This design was run with a modified .lib file in place of the original IHP SG13G2 PDK's. Gate delays, capacitances and power were changed (see the excerpt below), so these are not the results of the original IHP SG13G2. The PDK's .lef, .gds and wire RC files are unchanged.

===== src/rtl/axioma_pkg.sv =====
// axioma_pkg: shared reset-controller constants (FSM encodings, MCUSR bit indices, start-up cycle counts).
package axioma_pkg;
  localparam logic [1:0] HOLD = 2'd0, DELAY = 2'd1, RUN = 2'd2;
  localparam int PORF = 0, EXTRF = 1, BORF = 2, WDRF = 3;
  localparam int SUT_SHORT = 8, SUT_4MS = 512, SUT_64MS = 8192;
  function automatic int unsigned sut_cycles(input logic [1:0] sel);
    return sel == 2'b00 ? SUT_SHORT : sel == 2'b01 ? SUT_4MS : SUT_64MS;
  endfunction
endpackage


===== src/rtl/axioma_sync_bit.sv =====
// axioma_sync_bit: multi-flop synchronizer for one asynchronous bit, with a selectable reset level.
module axioma_sync_bit #(
  parameter int   STAGES  = 2,
  parameter logic RST_VAL = 1'b0
) (
  input  logic clk_128khz,
  input  logic reset_n,
  input  logic d,
  output logic q
);
  logic [STAGES-1:0] ff;
  always_ff @(posedge clk_128khz or negedge reset_n)
    if (!reset_n) ff <= {STAGES{RST_VAL}};
    else ff <= (ff << 1) | STAGES'(d);
  assign q = ff[STAGES-1];
endmodule


===== src/rtl/axioma_reset_ctrl.sv =====
// axioma_reset_ctrl: stretched system reset and MCUSR cause flags on the 128 kHz watchdog clock.
// Optional RESET-pin glitch filter enabled by defining AXIOMA_RST_GLITCH_FILTER_EN.
module axioma_reset_ctrl
  import axioma_pkg::*;
#(
  parameter int SYNC_STAGES = 2,
  parameter int FILTER_CYC  = 4,
  parameter int CNT_W       = 14
) (
  input  logic       clk_128khz,
  input  logic       reset_n,
  input  logic       ext_reset_n,
  input  logic       bod_reset,
  input  logic       wdt_reset,
  input  logic [1:0] sut_sel,
  input  logic [3:0] mcusr_clr,
  output logic       sys_reset_n,
  output logic [3:0] mcusr_flags,
  output logic [1:0] rst_state
);
  logic ext_s, bod_s, wdt_s, ext_act, src_any;
  logic [3:0] clr_s, set;
  logic [1:0] state, next_state;
  logic [CNT_W-1:0] cnt, next_cnt, n_last;

  axioma_sync_bit #(.STAGES(SYNC_STAGES), .RST_VAL(1'b1)) u_ext (.clk_128khz, .reset_n, .d(ext_reset_n), .q(ext_s));
  axioma_sync_bit #(.STAGES(SYNC_STAGES), .RST_VAL(1'b0)) u_bod (.clk_128khz, .reset_n, .d(bod_reset), .q(bod_s));
  axioma_sync_bit #(.STAGES(SYNC_STAGES), .RST_VAL(1'b0)) u_wdt (.clk_128khz, .reset_n, .d(wdt_reset), .q(wdt_s));
  for (genvar i = 0; i < 4; i++) begin : g_clr
    axioma_sync_bit #(.STAGES(SYNC_STAGES), .RST_VAL(1'b0)) u_clr (.clk_128khz, .reset_n, .d(mcusr_clr[i]), .q(clr_s[i]));
  end

`ifdef AXIOMA_RST_GLITCH_FILTER_EN
  // count saturates at FILTER_CYC; a high sample drops ext_act in the same cycle
  logic [3:0] flt_cnt;
  always_ff @(posedge clk_128khz or negedge reset_n)
    if (!reset_n) flt_cnt <= '0;
    else if (ext_s) flt_cnt <= '0;
    else if (flt_cnt != 4'(FILTER_CYC)) flt_cnt <= flt_cnt + 4'd1;
  assign ext_act = !ext_s && flt_cnt == 4'(FILTER_CYC);
`else
  assign ext_act = !ext_s;
`endif

  assign src_any = ext_act | bod_s | wdt_s;
  assign n_last  = CNT_W'(sut_cycles(sut_sel) - 1);
  assign set     = {wdt_s, bod_s, ext_act, 1'b0};

  always_comb begin
    next_state = HOLD;
    next_cnt   = '0;
    case (state)
      HOLD:  next_state = src_any ? HOLD : DELAY;
      DELAY: begin
        next_state = src_any ? HOLD : cnt >= n_last ? RUN : DELAY;
        next_cnt   = src_any ? '0 : cnt >= n_last ? cnt : cnt + 1'b1;
      end
      RUN:   next_state = src_any ? HOLD : RUN;
      default: next_state = HOLD;
    endcase
  end

  // any active source forces HOLD, so setting on every active source covers all HOLD entries
  always_ff @(posedge clk_128khz or negedge reset_n)
    if (!reset_n) begin
      state       <= HOLD;
      cnt         <= '0;
      sys_reset_n <= 1'b0;
      mcusr_flags <= 4'b0001;
    end else begin
      state       <= next_state;
      cnt         <= next_cnt;
      sys_reset_n <= next_state == RUN;
      mcusr_flags <= (mcusr_flags & ~clr_s) | set;
    end

  assign rst_state = state;
endmodule

===== config.mk =====
export PLATFORM = ihp-sg13g2
export DESIGN_NAME = axioma_reset_ctrl
export DESIGN_NICKNAME = d
export VERILOG_FILES = /design/src/rtl/axioma_pkg.sv /design/src/rtl/axioma_sync_bit.sv /design/src/rtl/axioma_reset_ctrl.sv
export SDC_FILE = /design/constraint.sdc
export NUM_CORES = 1
export LEC_CHECK = 0
export ABC_AREA = 1
export BUFFER_PORTS_ARGS = -buffer_cell sg13g2_buf_2
export CAP_MARGIN = 15
export CORE_MARGIN = 20
export CORE_UTILIZATION = 50
export DETAILED_ROUTE_END_ITERATION = 10
export LIB_FILES = /design/modified/sg13g2_stdcell_typ_1p20V_25C.lib
export PLACE_DENSITY = 0.76
export SYNTH_ARGS = -nofsm -noshare
export SYNTH_HDL_FRONTEND = slang
export SYNTH_SLANG_ARGS = --single-unit

===== constraint.sdc =====
create_clock -name clk_128khz -period 0.82 [get_ports clk_128khz]
set_clock_uncertainty 0.05 [all_clocks]
set_input_delay 0.041 -clock clk_128khz [delete_from_list [all_inputs] [get_ports clk_128khz]]
set_output_delay 0.041 -clock clk_128khz [all_outputs]
set_load 0.03 [all_outputs]

===== ihp-sg13g2_excerpts/config.mk =====
# From ihp-sg13g2/config.mk (excerpt)
# A value set with ?= is a default, which the design's own settings replace.
export DONT_USE_CELLS += \
sg13g2_lgcp_1 \
sg13g2_sighold \
sg13g2_slgcp_1 \
sg13g2_dfrbp_2
export MIN_ROUTING_LAYER    ?= Metal2
export MAX_ROUTING_LAYER    ?= Metal5

===== ihp-sg13g2_excerpts/tech.lef =====
# From ihp-sg13g2/lef/sg13g2_tech.lef (excerpt)
LAYER Metal1
  TYPE ROUTING ;
  DIRECTION HORIZONTAL ;
  PITCH 0.42 ;
  WIDTH 0.16 ;
END Metal1
LAYER Metal2
  TYPE ROUTING ;
  DIRECTION VERTICAL ;
  PITCH 0.48 ;
  WIDTH 0.20 ;
END Metal2
LAYER Metal3
  TYPE ROUTING ;
  DIRECTION HORIZONTAL ;
  PITCH 0.42 ;
  WIDTH 0.20 ;
END Metal3
LAYER Metal4
  TYPE ROUTING ;
  DIRECTION VERTICAL ;
  PITCH 0.48 ;
  WIDTH 0.20 ;
END Metal4
LAYER Metal5
  TYPE ROUTING ;
  DIRECTION HORIZONTAL ;
  PITCH 0.42 ;
  WIDTH 0.20 ;
END Metal5
# From ihp-sg13g2/lef/sg13g2_stdcell.lef (excerpt)
SITE CoreSite
  CLASS CORE ;
  SIZE 0.48 BY 3.78 ;
END CoreSite

===== ihp-sg13g2_excerpts/setRC.tcl =====
# From ihp-sg13g2/setRC.tcl (excerpt)
# Resistance in kohm and capacitance in pF, per um of wire. Final timing uses extracted values instead.
set_layer_rc -layer Metal2 -resistance 2.53519E-03 -capacitance 1.69121E-04
set_layer_rc -layer Metal3 -resistance 1.54329E-03 -capacitance 1.82832E-04
set_layer_rc -layer Metal4 -resistance 6.31424E-04 -capacitance 1.66454E-04
set_layer_rc -layer Metal5 -resistance 6.84051E-04 -capacitance 8.57431E-05
set_wire_rc -signal -resistance 2.07259E-03 -capacitance 1.73072E-04
set_wire_rc -clock -resistance 2.48603E-03 -capacitance 1.44812E-04

===== ihp-sg13g2_excerpts/modified/cells.lib =====
/* Modified .lib (not the original IHP SG13G2 values) */
/* Excerpt of the modified library that the flow read. It holds, for a selection of cell families,
   the type with the most instances after synthesis of the first run. It also covers part of the
   worst setup path after synthesis of the first run. Delay tables are given for some arcs of that
   path, cut to the rows and columns near its slews and loads. Further tables are examples, with
   their first few index points only. Other cells, attributes and tables are omitted. */
/* /design/modified/sg13g2_stdcell_typ_1p20V_25C.lib (modified) */
library (sg13g2_stdcell_typ_1p20V_25C) {
  delay_model : table_lookup;
  capacitive_load_unit (1,pf);
  leakage_power_unit : "1pW";
  time_unit : "1ns";
  voltage_unit : "1V";
  nom_voltage : 1.2;
  power_lut_template (POWER_7x7ds1) {
    variable_1 : input_transition_time;
    variable_2 : total_output_net_capacitance;
  }
  lu_table_template (TIMING_DELAY_7x7ds1) {
    variable_1 : input_net_transition;
    variable_2 : total_output_net_capacitance;
  }
  power_lut_template (passive_POWER_7x1ds1) {
    variable_1 : input_transition_time;
  }
  cell (sg13g2_a21oi_1) {
    area : 9.072;
    cell_leakage_power : 67.5414;
    pin (Y) {
      direction : "output";
      function : "!((A1*A2)+B1)";
      max_capacitance : 0.3;
      timing () {
        related_pin : "A1";
        timing_sense : negative_unate;
        timing_type : combinational;
        cell_rise (TIMING_DELAY_7x7ds1) {
          index_1 ("0.0186, 0.0966, 0.174");
          index_2 ("0.001, 0.0234, 0.039");
          values ( \
            "0.0300225, 0.11437, 0.171991", \
            "0.0464946, 0.135144, 0.193036", \
            "0.0555114, 0.152609, 0.211238" \
          );
        }
      }
    }
    pin (A1) {
      direction : "input";
      capacitance : 0.00295364;
    }
    pin (A2) {
      direction : "input";
      capacitance : 0.0029885;
    }
    pin (B1) {
      direction : "input";
      capacitance : 0.00282072;
    }
  }
  cell (sg13g2_and2_1) {
    area : 9.072;
    cell_leakage_power : 77.0616;
    pin (X) {
      direction : "output";
      function : "(A*B)";
      max_capacitance : 0.3;
      timing () {
        related_pin : "A";
        timing_sense : positive_unate;
        timing_type : combinational;
        cell_rise (TIMING_DELAY_7x7ds1) {
          index_1 ("0.0186, 0.0966");
          index_2 ("0.001, 0.0234");
          values ( \
            "0.0397785, 0.0810492", \
            "0.0590923, 0.100947" \
          );
        }
      }
    }
    pin (A) {
      direction : "input";
      capacitance : 0.00185607;
    }
    pin (B) {
      direction : "input";
      capacitance : 0.00185137;
    }
  }
  cell (sg13g2_buf_1) {
    area : 7.2576;
    cell_leakage_power : 87.1504;
    pin (X) {
      direction : "output";
      function : "A";
      max_capacitance : 0.3;
    }
    pin (A) {
      direction : "input";
      capacitance : 0.00239919;
    }
  }
  cell (sg13g2_buf_4) {
    area : 14.5152;
    pin (X) {
      direction : "output";
      function : "A";
      max_capacitance : 1.2;
      timing () {
        related_pin : "A";
        timing_sense : positive_unate;
        timing_type : combinational;
        cell_rise (TIMING_DELAY_7x7ds1) {
          index_1 ("0.0186, 0.0966, 0.174");
          index_2 ("0.001, 0.0936, 0.156");
          values ( \
            "0.041809, 0.0864185, 0.112391", \
            "0.0664116, 0.111719, 0.137557", \
            "0.0838207, 0.130587, 0.156325" \
          );
        }
      }
    }
    pin (A) {
      direction : "input";
      capacitance : 0.00392428;
    }
  }
  cell (sg13g2_dfrbpq_1) {
    area : 48.9888;
    cell_leakage_power : 301.204;
    pin (Q) {
      direction : "output";
      function : "IQ";
      max_capacitance : 0.3;
      timing () {
        related_pin : "CLK";
        timing_sense : non_unate;
        timing_type : rising_edge;
        cell_rise (TIMING_DELAY_7x7ds1) {
          index_1 ("0.0186, 0.0966");
          index_2 ("0.001, 0.0234");
          values ( \
            "0.146933, 0.208263", \
            "0.18225, 0.24412" \
          );
        }
      }
    }
    pin (CLK) {
      direction : "input";
      capacitance : 0.00268659;
      internal_power () {
        rise_power (passive_POWER_7x1ds1) {
          index_1 ("0.0186, 0.0966");
          values ( \
            "0.0143608, 0.0138587" \
          );
        }
      }
    }
    pin (D) {
      direction : "input";
      capacitance : 0.00137703;
    }
    pin (RESET_B) {
      direction : "input";
      capacitance : 0.00493406;
    }
    ff (IQ,IQN) {
      clear : "RESET_B'";
      clocked_on : "CLK";
      next_state : "D";
    }
  }
  cell (sg13g2_inv_1) {
    area : 5.4432;
    cell_leakage_power : 23.9412;
    pin (Y) {
      direction : "output";
      function : "!(A)";
      max_capacitance : 0.3;
      timing () {
        related_pin : "A";
        timing_sense : negative_unate;
        timing_type : combinational;
        cell_fall (TIMING_DELAY_7x7ds1) {
          index_1 ("0.0186, 0.0966, 0.174");
          index_2 ("0.001, 0.0234");
          values ( \
            "0.0149129, 0.0541111", \
            "0.0297632, 0.0883875", \
            "0.0378051, 0.113921" \
          );
        }
      }
    }
    pin (A) {
      direction : "input";
      capacitance : 0.00266673;
    }
  }
  cell (sg13g2_nand2_1) {
    area : 7.2576;
    cell_leakage_power : 49.5598;
    pin (Y) {
      direction : "output";
      function : "!(A*B)";
      max_capacitance : 0.3;
    }
    pin (A) {
      direction : "input";
      capacitance : 0.00227988;
    }
    pin (B) {
      direction : "input";
      capacitance : 0.00235271;
    }
  }
  cell (sg13g2_nand2_2) {
    area : 10.8864;
    pin (Y) {
      direction : "output";
      function : "!(A*B)";
      max_capacitance : 0.6;
      timing () {
        related_pin : "A";
        timing_sense : negative_unate;
        timing_type : combinational;
        cell_fall (TIMING_DELAY_7x7ds1) {
          index_1 ("0.0186, 0.0966");
          index_2 ("0.001, 0.0468, 0.078");
          values ( \
            "0.0249831, 0.115638, 0.175486", \
            "0.0437978, 0.152897, 0.213472" \
          );
        }
      }
    }
    pin (A) {
      direction : "input";
      capacitance : 0.00441738;
    }
    pin (B) {
      direction : "input";
      capacitance : 0.00451337;
    }
  }
  cell (sg13g2_nor2_1) {
    area : 7.2576;
    cell_leakage_power : 43.9495;
    pin (Y) {
      direction : "output";
      function : "!(A+B)";
      max_capacitance : 0.3;
      internal_power () {
        related_pin : "B";
        rise_power (POWER_7x7ds1) {
          index_1 ("0.0186, 0.0966, 0.174");
          index_2 ("0.001, 0.0234");
          values ( \
            "0.00214703, 0.00254861", \
            "0.00206685, 0.00230515", \
            "0.00221496, 0.00228389" \
          );
        }
      }
    }
    pin (A) {
      direction : "input";
      capacitance : 0.00319271;
    }
    pin (B) {
      direction : "input";
      capacitance : 0.00306501;
    }
  }
  cell (sg13g2_nor3_2) {
    area : 16.3296;
    pin (Y) {
      direction : "output";
      function : "!(A+B+C)";
      max_capacitance : 0.6;
      timing () {
        related_pin : "C";
        timing_sense : negative_unate;
        timing_type : combinational;
        cell_rise (TIMING_DELAY_7x7ds1) {
          index_1 ("0.0186, 0.0966");
          index_2 ("0.001, 0.0468");
          values ( \
            "0.0277787, 0.152116", \
            "0.0417164, 0.169703" \
          );
        }
      }
    }
    pin (A) {
      direction : "input";
      capacitance : 0.00604767;
    }
    pin (B) {
      direction : "input";
      capacitance : 0.00603939;
    }
    pin (C) {
      direction : "input";
      capacitance : 0.00585044;
    }
  }
  cell (sg13g2_o21ai_1) {
    area : 9.072;
    cell_leakage_power : 102.578;
    pin (Y) {
      direction : "output";
      function : "!((A1+A2)*B1)";
      max_capacitance : 0.3;
      timing () {
        related_pin : "A2";
        timing_sense : negative_unate;
        timing_type : combinational;
        cell_rise (TIMING_DELAY_7x7ds1) {
          index_1 ("0.0186, 0.0966");
          index_2 ("0.001, 0.0234");
          values ( \
            "0.0286571, 0.106018", \
            "0.0430697, 0.123476" \
          );
        }
      }
      internal_power () {
        related_pin : "B1";
        rise_power (POWER_7x7ds1) {
          index_1 ("0.0186, 0.0966, 0.174");
          index_2 ("0.001, 0.0234, 0.039");
          values ( \
            "0.00236481, 0.00308194, 0.00307129", \
            "0.00215065, 0.00275236, 0.00280677", \
            "0.0023577, 0.00255036, 0.00274077" \
          );
        }
      }
    }
    pin (A1) {
      direction : "input";
      capacitance : 0.00374242;
    }
    pin (A2) {
      direction : "input";
      capacitance : 0.00370807;
    }
    pin (B1) {
      direction : "input";
      capacitance : 0.00356269;
    }
  }
}

(results with the modified .lib)
### The excerpt's cells in the synthesized netlist of the first run

Instances and area
* dfrbpq_1: count 34, area 1665.6 µm²
* nor2_1: count 30, area 217.7 µm²
* o21ai_1: count 26, area 235.9 µm²
* inv_1: count 26, area 141.5 µm²
* a21oi_1: count 6, area 54.4 µm²
* nand2_1: count 5, area 36.3 µm²
* nand2_2: count 3, area 32.7 µm²
* buf_1: count 3, area 21.8 µm²
* and2_1: count 2, area 18.1 µm²
* nor3_2: count 1, area 16.3 µm²
* buf_4: count 1, area 14.5 µm²
* other types (7): count 20, area 203.2 µm²
* all cells: count 157, area 2658.1 µm²

### Cell delays on the worst setup path before layout of the first run

Ideal clock, no wire load.

* path kind: reg-to-reg
* launch clock arrival: 0.0000 ns

Arcs
* dfrbpq_1: pins CLK to Q, transitions rise to rise, input transition 0.0000 ns, fanout 3, load 0.0110 pF, arc delay 0.1657 ns
* nand2_2: pins B to Y, transitions rise to fall, input transition 0.0521 ns, fanout 4, load 0.0155 pF, arc delay 0.0694 ns
* nor3_2: pins C to Y, transitions fall to rise, input transition 0.0546 ns, fanout 4, load 0.0126 pF, arc delay 0.0660 ns
* nand2_2: pins A to Y, transitions rise to fall, input transition 0.0708 ns, fanout 9, load 0.0275 pF, arc delay 0.0972 ns
* o21ai_1: pins A2 to Y, transitions fall to rise, input transition 0.0880 ns, fanout 2, load 0.0084 pF, arc delay 0.0678 ns
* inv_1: pins A to Y, transitions rise to fall, input transition 0.0613 ns, fanout 1, load 0.0035 pF, arc delay 0.0286 ns
* o21ai_1: pins A2 to Y, transitions fall to rise, input transition 0.0192 ns, fanout 3, load 0.0117 pF, arc delay 0.0658 ns
* buf_4: pins A to X, transitions rise to rise, input transition 0.0736 ns, fanout 10, load 0.0358 pF, arc delay 0.0761 ns
* nor2b_1: pins A to Y, transitions rise to fall, input transition 0.0318 ns, fanout 1, load 0.0030 pF, arc delay 0.0183 ns
* nor2_1: pins B to Y, transitions fall to rise, input transition 0.0143 ns, fanout 1, load 0.0031 pF, arc delay 0.0281 ns
* nor2_1: pins B to Y, transitions rise to fall, input transition 0.0268 ns, fanout 1, load 0.0014 pF, arc delay 0.0151 ns

* arrival: 0.6981 ns
* required time: 0.6596 ns
* path slack: -0.0385 ns

(results with the modified .lib)
==> results.toml, run 1 <==
[run_status]
status = "finished with violations"
violations = "negative setup slack"

[floorplan]
coreArea_um2 = 4930
fp.dieW_um = 113
taps = 0
start_util = 0.539
die_h_um = 113
dieArea_um2 = 12700
rows = 18
io_pins = 18

[yosys]
yosysSeqAreaShare = 0.627
synth_mux_area_frac = 0
synthDistinctLibCells = 18
synth_comb_area_leader = "simple AND/OR/NAND/NOR gates"
syn_area_um2 = 2660
synthSimpleGateAreaFrac = 0.177
synth_compound_area_frac = 0.129
syn_area_per_cell_um2 = 16.9
ys.warnings.count = 1
synth_xor_area_frac = 0
ys_ff_latch = 34
synth_nets = 168
syn_inst = 157

[sta]
setup_viol = 11
rsz0062_at_grt = "true"
slew_headroom = 0.945
layout_min_cycle_time_ns = 0.844
whs_ns = 0.0115
fin_crit_sh = 1.03
drv_slew = 0
worst_pin_slew_ns = 0.138
drv_fanout = 0
fmax_mhz = 1180
setup_slack_ns = -0.0245
fin_tns_setup_ns = -0.0904
hold_viol = 0

[detailed_routing]
wirelength_mm = 4.93
drt_iter0_markers = 84
avgViaCountPerCell = 5.66
dr.pass1.iters = 4
num_vias = 1319
drtAntennaViolNets = 0
drc = 0
wire_per_inst_um = 21.2

[job]
maxCapViolations = 0

[critical_path]
critical_path.endpoint_type = "register"
worstSetupStartpoint = "cnt[1]"
crit_type = "reg -> reg"
worstRegToRegCells = 10
crit_end = "cnt[7]"
rrSetupSlack_ns = -0.02
r2r-start = "cnt[1]"
arrival_ns = 0.81
worstPathRequired_ns = 0.78
critPathLaunchType = "register"
cp_max_fo = 8
reg2reg_to = "cnt[7]"

[clocking]
clkSinkCount = 34
cts_root_buf = "buf_4"
clk_latency_ns = 0.12
cts_tree = "done"
cts_buffers = 9
clockBufferDepth = 2
htree_levels = 3
clk_pin_slew_ns = 0.02

[cells_and_area]
final_cell_mix = "33 x buf_2, 30 x dfrbpq_1, 28 x buf_1"
fin_cells = 233
layout.nets = 240
diodes = 0
fillers = 227
syn_to_final_growth_pct = 32.3
drive_above_1_share = 0.309
layout_commonest_cell = "buf_2"

[placement]
dp_cells = 194
routabilityCongestion = 0.473
port_buffers = 17
dp_hpwl_mm = 3.26

[power]
ir_drop_uv = 12300
p_leak_nw = 55.9
powerDensity_nw_per_um2 = 1120

[global_route]
grt_remaining_overflow = 0
grt_max_degree = 9
track_usage = 0.0526
grt_pass1_wl_mm = 7.21
antenna_found_initial = 0
grt_pass1_vias = 1245

[hold_path]
hp-class = "in -> async"
sequential cells by signal (all words and copies together) (netlist names):
signal / count
cnt: 14
u_wdt.ff: 2
u_ext.ff: 2
g_clr.u_clr.ff: 8
mcusr_flags: 4
u_bod.ff: 2
rst_state: 2
where the power goes:
group / total (mW) / switching (mW) / internal (mW)
sequential: 2.94 / 0.00934 / 2.93
clock: 0.893 / 0.383 / 0.510
combinational: 0.101 / 0.0535 / 0.0474
timing repair:
| action | 4_1_cts | 5_1_grt |
|---|---|---|
| hold buffers | 7 | 0 |
| gates cloned | 0 | 0 |
| gates resized for setup | 4 | 28 |
| setup buffers | 10 | 12 |
| hold endpoints to repair | 7 | 0 |
| pin swaps | 4 | 20 |
| setup endpoints to repair | 10 | 15 |
worst max-delay path: stages, from the launching register on:
cell and delay, ns:
dfrbpq_2 0.17, nand2_2 0.06, nor3_2 0.07, nand2_2 0.05, buf_2 0.08, nor2_1 0.03
inv_1 0.04, a21oi_1 0.07, nor2b_2 0.08, nor2_2 0.02, nor2_1 0.03
how the worst min path moves through the flow:
stage / start / to / slack (ns) / cells after the start
final: reset_n / cnt[3] / 0.01 / 1
after global routing: reset_n / cnt[3] / 0.001 / 1
after CTS: reset_n / cnt[3] / 0.006 / 1
after detailed placement: mcusr_clr[2] / g_clr[2].u_clr.ff[0] / 0.06 / 1
after global placement: bod_reset / u_bod.ff[0] / 0.06 / 1
after floorplan: mcusr_clr[0] / g_clr[0].u_clr.ff[0] / 0.02 / 0
metrics by stage:
stage / instance area, µm² / worst slack [ns] / util / total power, mW
final: 3520 / -0.0245 / 0.713 / 3.94
after global routing: 3520 / -0.0700 / 0.713 / 4.04
after CTS: 3350 / -0.0144 / 0.679 / 3.95
after detailed placement: 2960 / -0.0356 / 0.600 / 3.04
after global placement: 2960 / 0.0270 / 0.600 / 3.04
after floorplan: 2660 / -0.0365 / - / 2.99
final cells by class:
cell class                 instances  area [µm²]  share of cell area
inverter                          26         143              0.0408
multi-input combinational         93         882               0.251
clock buffer                      15         185              0.0526
timing repair buffer              65         633               0.180
sequential                        34        1670               0.476
routing by layer:
layer   global-route usage  vias to the layer above  wire length (µm)
Metal1                   -                      673                 -
Metal2               0.152                      564              2770
Metal3              0.0675                       82              1750
Metal4             0.00268                        0               410
Metal5                   0                        -                 0
Yosys cell counts:
cell,number,area share
o21ai_1,26,0.089
nor2b_1,5,0.017
buf_4,1,0.0055
nand2_2,3,0.012
nor2_2,2,0.0082
a21oi_2,1,0.0055
a21o_1,3,0.014
buf_1,3,0.0082
nor2_1,30,0.082
nor3_2,1,0.0061
nor4_1,1,0.0041
nand3_1,2,0.0068
inv_1,26,0.053
dfrbpq_1,34,0.63
nand2_1,5,0.014
and2_1,2,0.0068
nor3_1,6,0.020
a21oi_1,6,0.020
cells by family (layout without fill, tap and decap cells):
logic type             Yosys count  in the layout
AO/OA/AOI/OAI                   36             36
AND/OR/NAND/NOR                 57             57
buffers and inverters           30            106
flip-flops                      34             34
Note: power is estimated with default switching activity, not from simulation.
==> run 2: changes to the inputs <==
SETUP_SLACK_MARGIN = 0.5   (was unset)
(results with the modified .lib)
==> results.toml, run 2 (synthesis gave the netlist of run 1 again) <==
[floorplan]
start_util = 0.539
coreArea_um2 = 4930
dieArea_um2 = 12700
rows = 18
fp.dieW_um = 113
io_pins = 18
die_h_um = 113
taps = 0

[power]
ir_drop_uv = 9410
seq_power_share = 0.736
clock_power_share = 0.233
power_frac_comb = 0.031
p_sw_frac = 0.121
power_switching_mw = 0.484
cell_internal_pwr_mw = 3.53
p_leak_nw = 56.2
power_mw = 4.02
powerDensity_nw_per_um2 = 1110

[sta]
setup_slack_ns = -0.0378
whs_ns = -0.0547
rsz0062_at_grt = "true"
drv_slew = 0
slew_headroom = 0.959
setup_viol = 15
worst_pin_slew_ns = 0.102
drv_fanout = 0
layout_min_cycle_time_ns = 0.858
hold_viol = 1
fin_crit_sh = 1.05
fin_tns_setup_ns = -0.316
fmax_mhz = 1170

[cells_and_area]
top_regs = "cnt: 14 flops, g_clr.u_clr.ff: 8 flops, mcusr_flags: 4 flops"
regMostFlops = "cnt"
layout_commonest_cell = "buf_1"
diodes = 0
layout.nets = 242
largest_reg_flops = 14
final_cell_mix = "35 x buf_1, 26 x o21ai_1, 25 x nor2_1"
drive_above_1_share = 0.339
fillers = 208
fin_area_um2 = 3620
syn_to_final_growth_pct = 36.3

[global_route]
grt_max_degree = 9
grt_remaining_overflow = 0
track_usage = 0.0541
grt_pass1_wl_mm = 7.36
antenna_found_initial = 0
grt_pass1_vias = 1255

[clocking]
cts_tree = "done"
clk_latency_ns = 0.12
clkSinkCount = 34
clk_pin_slew_ns = 0.02
htree_levels = 3
cts_buffers = 9
clockBufferDepth = 2
cts_root_buf = "buf_4"

[job]
maxCapViolations = 0

[critical_path]
crit_end = "cnt[0]"
cp_max_fo = 4
critical_path.endpoint_type = "register"
r2r-start = "cnt[9]"
reg2reg_to = "cnt[0]"
crit_type = "reg -> reg"
worstSetupStartpoint = "cnt[9]"
critPathLaunchType = "register"
worstPathRequired_ns = 0.79
worstRegToRegCells = 8
rrSetupSlack_ns = -0.04
arrival_ns = 0.82

[detailed_routing]
avgViaCountPerCell = 5.67
drtAntennaViolNets = 0
drt_iter0_markers = 74
wire_per_inst_um = 21.4
drc = 0
dr.pass1.iters = 4
num_vias = 1339
wirelength_mm = 5.04

[placement]
dp_hpwl_mm = 3.12
port_buffers = 17
pre_cts_slack_ns = -0.0125
routabilityCongestion = 0.481
postPlaceCellArea_um2 = 2940

[run_status]
status = "finished with violations"
violations = "negative hold slack, negative setup slack"

[hold_path]
hp-class = "in -> reg"
run 2: changes by cell type in the layout (fill, tap and decap cells not counted), moves of 5 or more:
cell,delta
buf_2,-11
dfrbpq_1,-9
dfrbpq_2,+9
buf_1,+7
buf_4,+5
run 2: final cells by class:
type	count	area, µm²	share of cell area
sequential	34	1690	0.466
multi-input combinational	93	887	0.245
timing repair buffer	67	702	0.194
clock buffer	16	192	0.0531
inverter	26	152	0.0421
run 2: how the worst min path moves through the flow:
stage | end | startpoint | depth (start not counted)
final | u_ext.ff[0] | ext_reset_n | 2
after floorplan | g_clr[0].u_clr.ff[0] | mcusr_clr[0] | 0
after global placement | g_clr[2].u_clr.ff[0] | mcusr_clr[2] | 1
after CTS | g_clr[0].u_clr.ff[0] | mcusr_clr[0] | 1
after global routing | u_ext.ff[0] | ext_reset_n | 2
after detailed placement | u_bod.ff[0] | bod_reset | 1
run 2: worst max-delay path: stages (launching register included):
cell	delay, ns
dfrbpq_2	0.19
nand3_1	0.11
nor2_1	0.09
nor2_1	0.04
a21oi_1	0.06
a21oi_2	0.06
buf_1	0.06
o21ai_1	0.06
nor2_2	0.03
run 2: layer usage:
layer | routed length [µm] | global-route usage | part of all wire | up-vias
Metal5 | 0 | 0 | 0 | -
Metal4 | 293 | 0 | 0.058 | 0
Metal3 | 1850 | 0.0747 | 0.37 | 60
Metal2 | 2890 | 0.152 | 0.57 | 597
Metal1 | - | - | - | 682
run 2: power by group through the flow:
stage	logic [mW]	registers, mW	clock network (mW)
global placement	0.0787	2.97	0
finish	0.124	2.96	0.936
detailed placement	0.0816	2.97	0
global route	0.133	2.96	1.02
CTS	0.112	2.95	0.943
floorplan	0.0166	2.98	0
run 2: timing repair:
item | in CTS | in global routing
gates resized for setup | 28 | 17
hold buffers | 5 | 1
setup buffers | 15 | 11
hold endpoints to repair | 7 | 2
pin swaps | 13 | 11
setup endpoints to repair | 37 | 46
run 2: per-stage QoR:
| stage | cells | utilization |
|---|---|---|
| after floorplan | 157 | - |
| after global placement | 188 | 0.596 |
| after detailed placement | 188 | 0.596 |
| after CTS | 224 | 0.702 |
| after global routing | 236 | 0.735 |
| final | 236 | 0.735 |
